--- src/rtl/mod_counter.sv ---
// rtl/mod_counter.sv - parametrised modulo up/down counter with prescaler, terminal count and sticky overflow
//
// Optional feature macro: COUNTER_SAT_EN (defined: saturate at the range ends
// instead of wrapping; tc and ovf behave the same in both builds).
//
// Parameters: WIDTH (count width), MODULUS (count range 0..MODULUS-1),
//             PRESCALE (enabled cycles per count step, >= 1)
// Ports:
//   clk      - clock, rising edge
//   rst      - synchronous active-low reset
//   en       - count enable, gates prescaler and stepping
//   up       - direction, 1 = up, 0 = down
//   load     - synchronous load strobe, wins over stepping, ignores en
//   load_val - value to load, clamped to MODULUS-1
//   clr_ovf  - clears the sticky overflow flag
//   out      - current count
//   tc       - one-cycle pulse in the cycle after a boundary step
//   ovf      - sticky overflow/underflow flag

module mod_counter #(
   parameter int WIDTH    = 4,
   parameter int MODULUS  = 16,
   parameter int PRESCALE = 1
) (
   input  logic             clk,
   input  logic             rst,
   input  logic             en,
   input  logic             up,
   input  logic             load,
   input  logic [WIDTH-1:0] load_val,
   input  logic             clr_ovf,
   output logic [WIDTH-1:0] out,
   output logic             tc,
   output logic             ovf
);

   // Prescaler needs at least one bit even when PRESCALE = 1.
   localparam int PW = (PRESCALE > 1) ? $clog2(PRESCALE) : 1;

   // Top of range held in WIDTH bits so MODULUS = 2^WIDTH compares exactly.
   localparam logic [WIDTH-1:0] MAXV = WIDTH'(MODULUS - 1);
   localparam logic [PW-1:0]    PMAX = PW'(PRESCALE - 1);

   logic [PW-1:0]    presc;
   logic [PW-1:0]    presc_nxt;
   logic [WIDTH-1:0] out_nxt;
   logic [WIDTH-1:0] load_clamped;
   logic             step;
   logic             boundary;

   always_comb begin
      load_clamped = (load_val > MAXV) ? MAXV : load_val;
      step         = en && !load && (presc == PMAX);
      boundary     = step && (up ? (out == MAXV) : (out == '0));

      presc_nxt = presc;
      if (load) begin
         presc_nxt = '0;
      end else if (en) begin
         presc_nxt = (presc == PMAX) ? '0 : presc + 1'b1;
      end

      out_nxt = out;
      if (load) begin
         out_nxt = load_clamped;
      end else if (boundary) begin
`ifdef COUNTER_SAT_EN
         out_nxt = up ? MAXV : '0;
`else
         out_nxt = up ? '0 : MAXV;
`endif
      end else if (step) begin
         out_nxt = up ? out + 1'b1 : out - 1'b1;
      end
   end

   always_ff @(posedge clk) begin
      if (!rst) begin
         out   <= '0;
         presc <= '0;
         tc    <= 1'b0;
         ovf   <= 1'b0;
      end else begin
         out   <= out_nxt;
         presc <= presc_nxt;
         tc    <= boundary;
         // A boundary step on the same edge as clr_ovf keeps the flag set.
         if (boundary) begin
            ovf <= 1'b1;
         end else if (clr_ovf) begin
            ovf <= 1'b0;
         end
      end
   end

endmodule

--- config.mk ---
export PLATFORM = ihp-sg13g2
export DESIGN_NAME = mod_counter
export DESIGN_NICKNAME = d
export VERILOG_FILES = /design/src/rtl/mod_counter.sv
export SDC_FILE = /design/constraint.sdc
export NUM_CORES = 1
export LEC_CHECK = 0
export BUFFER_PORTS_ARGS = -buffer_cell sg13g2_buf_2
export CAP_MARGIN = 20
export CORE_AREA = 17 17 80 83
export DETAILED_ROUTE_END_ITERATION = 12
export DIE_AREA = 0 0 97 100
export PLACE_DENSITY = 0.32
export RECOVER_POWER = 50
export SYNTH_ARGS = -nofsm -noshare
export SYNTH_HDL_FRONTEND = slang
export SYNTH_SLANG_ARGS = --single-unit
--- constraint.sdc ---
create_clock -name clk -period 1.2 [get_ports clk]
set_clock_uncertainty 0.2 [all_clocks]
set_input_delay 0.06 -clock clk [delete_from_list [all_inputs] [get_ports clk]]
set_output_delay 0.06 -clock clk [all_outputs]
set_load 0.05 [all_outputs]
==> impl_metrics.json, run 1 <==
{
  "final.setup.tns_ns": 0,
  "clk_path_buf_depth": 2,
  "ff2ff_setup_slack_ns": 0.13,
  "r2r_start": "out[2]",
  "viasPerCell": 4.81,
  "cellPowerDensity_mw_per_mm2": 494,
  "synthToLayoutAreaGrowth_pct": 67.7,
  "ys_top_cells_by_count": "6 x dfrbpq_1, 5 x o21ai_1",
  "rsz0062_at_grt": "no",
  "ff_latch_area_um2": 298,
  "multi_input_area_um2": 305,
  "pin_count": 16,
  "fin_nets": 83,
  "worst-r2r-cell-count": 4,
  "worstPathRequired_ns": 1.04,
  "die_x_um": 97,
  "start_kind": "input pin",
  "syn-cell-area_um2": 611,
  "rows": 16,
  "drive_gt1_share_pct": 22.2,
  "cts_max_level": 1,
  "die-area_mm2": 0.00970,
  "whs_ns": -0.00272,
  "p_leak_nw": 176,
  "synth.most_common_cell": "dfrbpq_1",
  "clkLatencyLatePin_ns": 0.15,
  "drt-wirelength-per-cell_um": 20.9,
  "slew_violations": 0,
  "yosysTopAreaCell": "dfrbpq_1",
  "cts_root_buffer": "buf_2",
  "drv_cap": 0,
  "hold_end": "out[2]",
  "grt_pass1_vias": 403,
  "avgSynthCellArea_um2": 17.5,
  "n_antenna_cell": 0,
  "clkSlewWorstSetupHoldPaths_ns": 0.05,
  "num_tap_cells": 0,
  "die_h_um": 100,
  "clock-sinks": 6,
  "holdPathStages": 3,
  "cts_setup_buffers": 0,
  "yosysWarnings": 1,
  "dr_wl_metal3_um": 743,
  "wl_metal4_um": 0,
  "cts-resized-gates": 0,
  "max_freq_mhz": 842,
  "fin_crit_ns": 1.19,
  "vias": 346,
  "ys_seq_elements": 6,
  "nFillCells": 269,
  "firstDrtPassIters": 2,
  "hp-class": "in -> reg",
  "post-place-ws_ns": 0.135,
  "grt_pass1_wl_um": 2590,
  "routed_wl_um": 1510,
  "coreArea_mm2": 0.00377,
  "route.detailed.drc": 0,
  "port_buffers": 15,
  "gp_congestion": 0.488,
  "synthCells": 35,
  "critical_path.max_fanout": 1,
  "layout_setup_ws_ns": 0.0118,
  "crit_start": "load_val[0]",
  "ir_drop_uv": 1070,
  "hold_viol": 1,
  "drt_iter0_markers": 5,
  "cts_made_buffers": 3,
  "drv_fanout": 0,
  "ys_types": 19,
  "critical_path_class": "in -> reg",
  "hp-start": "load",
  "grt_max_degree": 8,
  "overflow": 0,
  "worst_pin_slew_ns": 0.220,
  "ys.flop_type": "dfrbpq_1",
  "violations": "hold timing",
  "setup_violations": 0,
  "slew_headroom_pct": 91.2,
  "synth_top_cell_area_share_pct": 48.1,
  "yosys-top-cells-area": "dfrbpq_1 48%, o21ai_1 7.4%, and4_1 4.7%",
  "start_util_pct": 16.2,
  "tritoncts": "built",
  "ant_nets": 0,
  "arrival_ns": 1.03,
  "antenna_found_initial": 0,
  "gr-usage-all-layers_pct": 2.62,
  "yosysSeqAreaShare_pct": 48.1,
  "outcome": "finished, violations left",
  "metal2_length_um": 761,
  "period_share_pct": 99.0,
  "critPathCaptureType": "flip-flop",
  "r2r_end": "ovf"
}
==> power breakdown <==
part           switching, W  internal, W
clock network     0.0000520    0.0000586
logic             0.0000481    0.0000515
registers         0.0000102     0.000286
==> worst max-delay path by stage <==
stage	end	slack [ns]
2_1_floorplan	ovf	0.03
3_3_place_gp	ovf	0.15
3_5_place_dp	ovf	0.13
4_1_cts	out[0]	0.02
5_1_grt	out[0]	0.005
6_report	out[0]	0.01
==> area by class of cell <==
class                           count  area share (%)
Timing Repair Buffer               28            33.1
Multi-Input combinational cell     27            29.7
Sequential cell                     6            29.0
Tie cell                            6            4.25
Clock buffer                        4            3.36
Inverter                            1           0.531
==> metrics by stage <==
step                      power, W  utilization [%]  instances  cell area, µm²  hold slack (ns)
after global routing      0.000538             27.2         72            1030           0.0168
after floorplan           0.000345                -         40             651          -0.0535
final                     0.000507             27.2         72            1030         -0.00272
after global placement    0.000378             20.9         55             787           0.0697
after CTS                 0.000513             27.4         72            1030          0.00275
after detailed placement  0.000377             20.9         55             787           0.0640
==> placed cells by master (no fill, tap or decap), types with 4 or more instances in the layout <==
| cell type | instances |
|---|---|
| tiehi | 6 |
| dlygate4sd3_1 | 13 |
| buf_1 | 6 |
| o21ai_1 | 5 |
| buf_2 | 13 |
| dfrbpq_1 | 4 |
==> state kept, by name, summed over array words and instances (netlist names) <==
signal / count
tc: 1
out: 4
ovf: 1
==> layer usage <==
metal	share of wire (%)	track usage, %
Metal5	0	0
Metal4	0	0
Metal3	49	4.75
Metal2	51	5.86
==> what timing repair did <==
action / 4_1_cts / 5_1_grt
hold buffers: 13 / 1
hold endpoints to repair: 6 / 1
setup endpoints to repair: 0 / 1
==> cell families after synthesis <==
logic type / Yosys count / share of synthesized area [%]
other: 1 / 1.19
xor gates and xnor gates: 4 / 9.50
DFF: 6 / 48.1
AOI/OAI and AO/OA: 7 / 10.4
and+or+nand+nor: 15 / 27.0
muxes: 1 / 2.97
buffers and inverters: 1 / 0.890
==> worst max-delay path, cell delays in order <==
cell           delay [ns]
dlygate4sd3_1        0.34
buf_2                0.07
nand2_1              0.04
dlygate4sd3_1        0.37
o21ai_1              0.04
and2_1               0.10
Power figures use the tool's default switching activity.
==> run 2, diff against run 1 <==
--- a/config.mk
+++ b/config.mk
@@ -5,7 +5,7 @@
 export SDC_FILE = /design/constraint.sdc
 export NUM_CORES = 1
 export LEC_CHECK = 0
-export BUFFER_PORTS_ARGS = -buffer_cell sg13g2_buf_2
+export BUFFER_PORTS_ARGS = -buffer_cell sg13g2_buf_4
 export CAP_MARGIN = 20
 export CORE_AREA = 17 17 80 83
 export DETAILED_ROUTE_END_ITERATION = 12
==> run 2 against run 1 <==
Compared with the run above: register-to-register slack barely moved; critical path type is now reg -> reg; critical path depth shrank 2; the run now ends clean; sequential power hardly changed; core utilization fell by 1.1 points; final cell count decreased by 8.3%; routed wire length down 8.3%; design area down 4.1%; largest cell class is now multi-input combinational cells; clock power shrank 12%.
==> impl_metrics.json, run 2 (synthesis results as in run 1) <==
{
  "viasPerCell": 5.14,
  "clock-sinks": 6,
  "start_util_pct": 16.2,
  "drt_iter0_markers": 18,
  "drive_gt1_share_pct": 22.7,
  "post-route-cell-area_um2": 983,
  "hp-start": "up",
  "largest_reg_flops": 4,
  "r2r_end": "ovf",
  "slew_headroom_pct": 91.2,
  "drv_fanout": 0,
  "outcome": "completed",
  "hold_viol": 0,
  "r2r_start": "out[2]",
  "start_kind": "flip-flop",
  "holdPathStages": 4,
  "firstDrtPassIters": 3,
  "die_x_um": 97,
  "clk_path_buf_depth": 2,
  "critPathCaptureType": "flip-flop",
  "routed_wl_um": 1380,
  "final_cell_mix": "9 x buf_4, 8 x dlygate4sd3_1, 6 x tiehi, 6 x buf_1, 5 x o21ai_1",
  "antenna_found_initial": 0,
  "slew_violations": 0,
  "die-area_mm2": 0.00970,
  "ir_drop_uv": 996,
  "vias": 339,
  "dr_wl_metal3_um": 705,
  "fin_crit_ns": 1.08,
  "tritoncts": "built",
  "num_tap_cells": 0,
  "grt_max_degree": 9,
  "overflow": 0,
  "worstPathRequired_ns": 1.03,
  "cts_max_level": 1,
  "wl_metal4_um": 3,
  "gr-usage-all-layers_pct": 2.38,
  "place_area_um2": 869,
  "gp_congestion": 0.493,
  "clkLatencyLatePin_ns": 0.15,
  "hold_end": "out[1]",
  "rsz0062_at_grt": "no",
  "worst-r2r-cell-count": 4,
  "nFillCells": 274,
  "metal2_length_um": 671,
  "critical_path_class": "reg -> reg",
  "finalPower_w": 0.000489,
  "dp_hpwl_um": 1140,
  "arrival_ns": 0.91,
  "ff2ff_setup_slack_ns": 0.12,
  "hp-class": "in -> reg",
  "worst_pin_slew_ns": 0.221,
  "critical_path.max_fanout": 4,
  "clkSlewWorstSetupHoldPaths_ns": 0.04,
  "synthToLayoutAreaGrowth_pct": 60.8,
  "period_share_pct": 89.7,
  "pin_count": 16,
  "die_h_um": 100,
  "drv_cap": 0,
  "setup_violations": 0,
  "drt-wirelength-per-cell_um": 20.9,
  "grt_pass1_vias": 378,
  "final.setup.tns_ns": 0,
  "regMostFlops": "out",
  "port_buffers": 15,
  "cts_root_buffer": "buf_2",
  "max_freq_mhz": 929,
  "reg.largest.list": "out (4), ovf (1), tc (1)",
  "cellPowerDensity_mw_per_mm2": 497,
  "p_leak_nw": 177,
  "fin_nets": 78,
  "ant_nets": 0,
  "cts_made_buffers": 3,
  "grt_pass1_wl_um": 2300,
  "coreArea_mm2": 0.00377,
  "mostFrequentLayoutCell": "buf_4",
  "rows": 16,
  "route.detailed.drc": 0,
  "n_antenna_cell": 0
}
## run 2: final cells by class
class	count	area, µm²	area share (%)
inverters	1	5.44	0.554
flip-flops and latches	6	298	30.3
tie cells	6	43.5	4.43
clock buffers	3	27.2	2.77
repair buffers	23	305	31.0
multi-input cells	27	305	31.0
## run 2: metrics by stage
step | utilization (%) | hold slack (ns) | std cells | setup WS [ns]
2_1_floorplan | - | -0.0535 | 40 | 0.0318
3_3_place_gp | 23.0 | 0.0540 | 55 | 0.139
3_5_place_dp | 23.0 | 0.0498 | 55 | 0.140
4_1_cts | 27.2 | 0.0228 | 66 | 0.113
5_1_grt | 26.1 | 0.0504 | 66 | 0.0685
6_report | 26.1 | 0.0196 | 66 | 0.123
## run 2: repair_timing
item	CTS	global route
endpoints found under the hold margin	6	0
setup buffers	0	0
hold buffers	8	0
gates resized for setup	0	0
## run 2: report_power, final
group,internal [W],switching [W]
clock network,0.0000492,0.0000480
logic,0.0000481,0.0000469
registers,0.000286,0.0000106
total,0.000383,0.000105
## run 2: per-layer routing
metal	share of wire (%)	global-route usage, %	vias to the layer above
Metal2	49	5.59	149
Metal5	0	0	-
Metal4	0.22	0	0
Metal1	-	-	188
Metal3	51	4.14	2
## run 2: worst max-delay path by stage
stage / slack, ns / from / end
finish: 0.12 / out[2] / ovf
global route: 0.07 / out[2] / ovf
CTS: 0.11 / out[2] / ovf
detailed placement: 0.14 / out[2] / ovf
global placement: 0.14 / out[2] / ovf
floorplan: 0.03 / out[2] / ovf
## run 2: worst max-delay path, stage by stage, from the launching register on
cell and delay [ns]:
dfrbpq_1 0.22, nor4_2 0.17, mux2_1 0.13, and4_1 0.16, nand2b_1 0.07
==> run 3, diff against run 2 <==
--- a/config.mk
+++ b/config.mk
@@ -10,7 +10,6 @@
 export CORE_AREA = 17 17 80 83
 export DETAILED_ROUTE_END_ITERATION = 12
 export DIE_AREA = 0 0 97 100
-export PLACE_DENSITY = 0.32
 export RECOVER_POWER = 50
 export SYNTH_ARGS = -nofsm -noshare
 export SYNTH_HDL_FRONTEND = slang
==> run 3 against run 2 <==
Compared with the run above: global-route usage decreased by 0.12 points; maximum frequency decreased by 7.5%; worst hold slack got worse by 0.0045 ns; die area unchanged; combinational power increased by 9%.
==> impl_metrics.json, run 3 (synthesis results as in run 1) <==
{
  "post-route-cell-area_mm2": 0.00103,
  "port_buffers": 15,
  "pin_count": 16,
  "num_tap_cells": 0,
  "slowest_delay_ns": 0.38,
  "rsz0062_at_grt": "no",
  "final_util_pct": 27.4,
  "grt_pass1_vias": 333,
  "die_x_um": 97,
  "busiest_layer": "Metal2",
  "routed_wl_um": 1350,
  "cts_made_buffers": 3,
  "grt_max_degree": 9,
  "gp_congestion": 0.471,
  "regMostFlops": "out",
  "clock-sinks": 6,
  "drive_gt1_share_pct": 23.5,
  "final.setup.tns_ns": 0,
  "post-place-ws_ns": 0.140,
  "n_antenna_cell": 0,
  "dp_hpwl_um": 1060,
  "fin_crit_ns": 1.16,
  "largest_reg_flops": 4,
  "final_cell_mix": "10 x dlygate4sd3_1, 9 x buf_4, 6 x tiehi",
  "critPathCaptureType": "flip-flop",
  "clk_path_buf_depth": 2,
  "r2r_end": "ovf",
  "metal4_usage_pct": 0,
  "max_freq_mhz": 859,
  "slew_violations": 0,
  "drv_cap": 0,
  "die_h_um": 100,
  "setup_violations": 0,
  "worstPathCellList": "dlygate4sd3_1 > buf_8 > o21ai_1 > dlygate4sd3_1 > a21oi_1",
  "vias": 323,
  "clkLatencyLatePin_ns": 0.14,
  "viasPerCell": 4.75,
  "mostFrequentLayoutCell": "dlygate4sd3_1",
  "hold_viol": 0,
  "stdcell_count": 68,
  "p_leak_nw": 177,
  "ir_drop_uv": 1220,
  "clkSlewWorstSetupHoldPaths_ns": 0.04,
  "overflow": 0,
  "grt_util_metal3_pct": 3.57,
  "cts_max_level": 1,
  "crit_path_top_delay_cell": "dlygate4sd3_1",
  "fin_nets": 80,
  "firstDrtPassIters": 3,
  "drt-wirelength-per-cell_um": 19.8,
  "start_util_pct": 16.2,
  "layout_setup_ws_ns": 0.0359,
  "die-area_mm2": 0.00970,
  "r2r_start": "out[2]",
  "worst_pin_slew_ns": 0.227,
  "ff2ff_setup_slack_ns": 0.14,
  "tritoncts": "built",
  "coreArea_mm2": 0.00377,
  "place_area_um2": 869,
  "ant_nets": 0,
  "hp-class": "in -> reg",
  "slew_headroom_pct": 91.0,
  "period_share_pct": 97.0,
  "antenna_found_initial": 0,
  "critical_path_class": "in -> reg",
  "holdPathStages": 4,
  "metal2_usage_pct": 5.81,
  "gr-usage-all-layers_pct": 2.26,
  "critical_path.max_fanout": 8,
  "hold_end": "out[1]",
  "hp-start": "load",
  "cellPowerDensity_mw_per_mm2": 475,
  "outcome": "completed",
  "arrival_ns": 0.99,
  "drv_fanout": 0,
  "reg.largest.list": "out (4), ovf (1), tc (1)",
  "cp_common_cell": "dlygate4sd3_1",
  "route.detailed.drc": 0,
  "grt_pass1_wl_um": 2150,
  "drt_iter0_markers": 19,
  "worst-r2r-cell-count": 4,
  "cts_root_buffer": "buf_2",
  "worstPathRequired_ns": 1.02,
  "synthToLayoutAreaGrowth_pct": 68.8,
  "start_kind": "input pin",
  "dp.cells": 55,
  "rows": 16
}
run 3: cell count changes in the layout (fill, tap and decap cells not counted), sizes merged:
cell,previous run,this run
dlygate4sd3,8,10
run 3: how the worst max path moves through the flow:
stage,from,end,cells past startpoint
after floorplan,out[2],ovf,4
after global placement,out[2],ovf,4
after global routing,rst,out[2],5
after CTS,rst,out[2],5
after detailed placement,out[2],ovf,4
final,rst,out[2],5
run 3: cell type report:
cell class                 instances  area, µm²
clock buffer                       3       27.2
fill                             264       2740
inverter                           1       5.44
multi-input combinational         27        305
sequential                         6        298
tie                                6       43.5
timing repair buffer              25        354
run 3: stage by stage:
| step | total power, W | hold slack (ns) |
|---|---|---|
| global placement | 0.000386 | 0.0425 |
| floorplan | 0.000345 | -0.0535 |
| detailed placement | 0.000388 | 0.0452 |
| finish | 0.000491 | 0.0150 |
| CTS | 0.000500 | 0.00462 |
| global route | 0.000517 | 0.0420 |
run 3: report_power, final:
| group | total, W | switching (W) | internal (W) |
|---|---|---|---|
| clock | 0.0000901 | 0.0000410 | 0.0000489 |
| combinational | 0.000104 | 0.0000485 | 0.0000553 |
| sequential | 0.000297 | 0.0000102 | 0.000287 |
run 3: timing repair:
item	4_1_cts	5_1_grt
endpoints found under the setup margin	0	1
endpoints found under the hold margin	6	0
hold buffers	10	0
setup buffers	0	0
gates resized for setup	0	1
run 3: layer usage:
| layer | wire length (µm) | vias up |
|---|---|---|
| Metal4 | 2 | 0 |
| Metal2 | 797 | 128 |
| Metal5 | 0 | - |
| Metal3 | 549 | 2 |
| Metal1 | - | 193 |
run 3: critical path: cells and delay by family:
family / cells / cell delay, ns
AO/OA/AOI/OAI: 2 / 0.10
buffers and inverters: 3 / 0.83
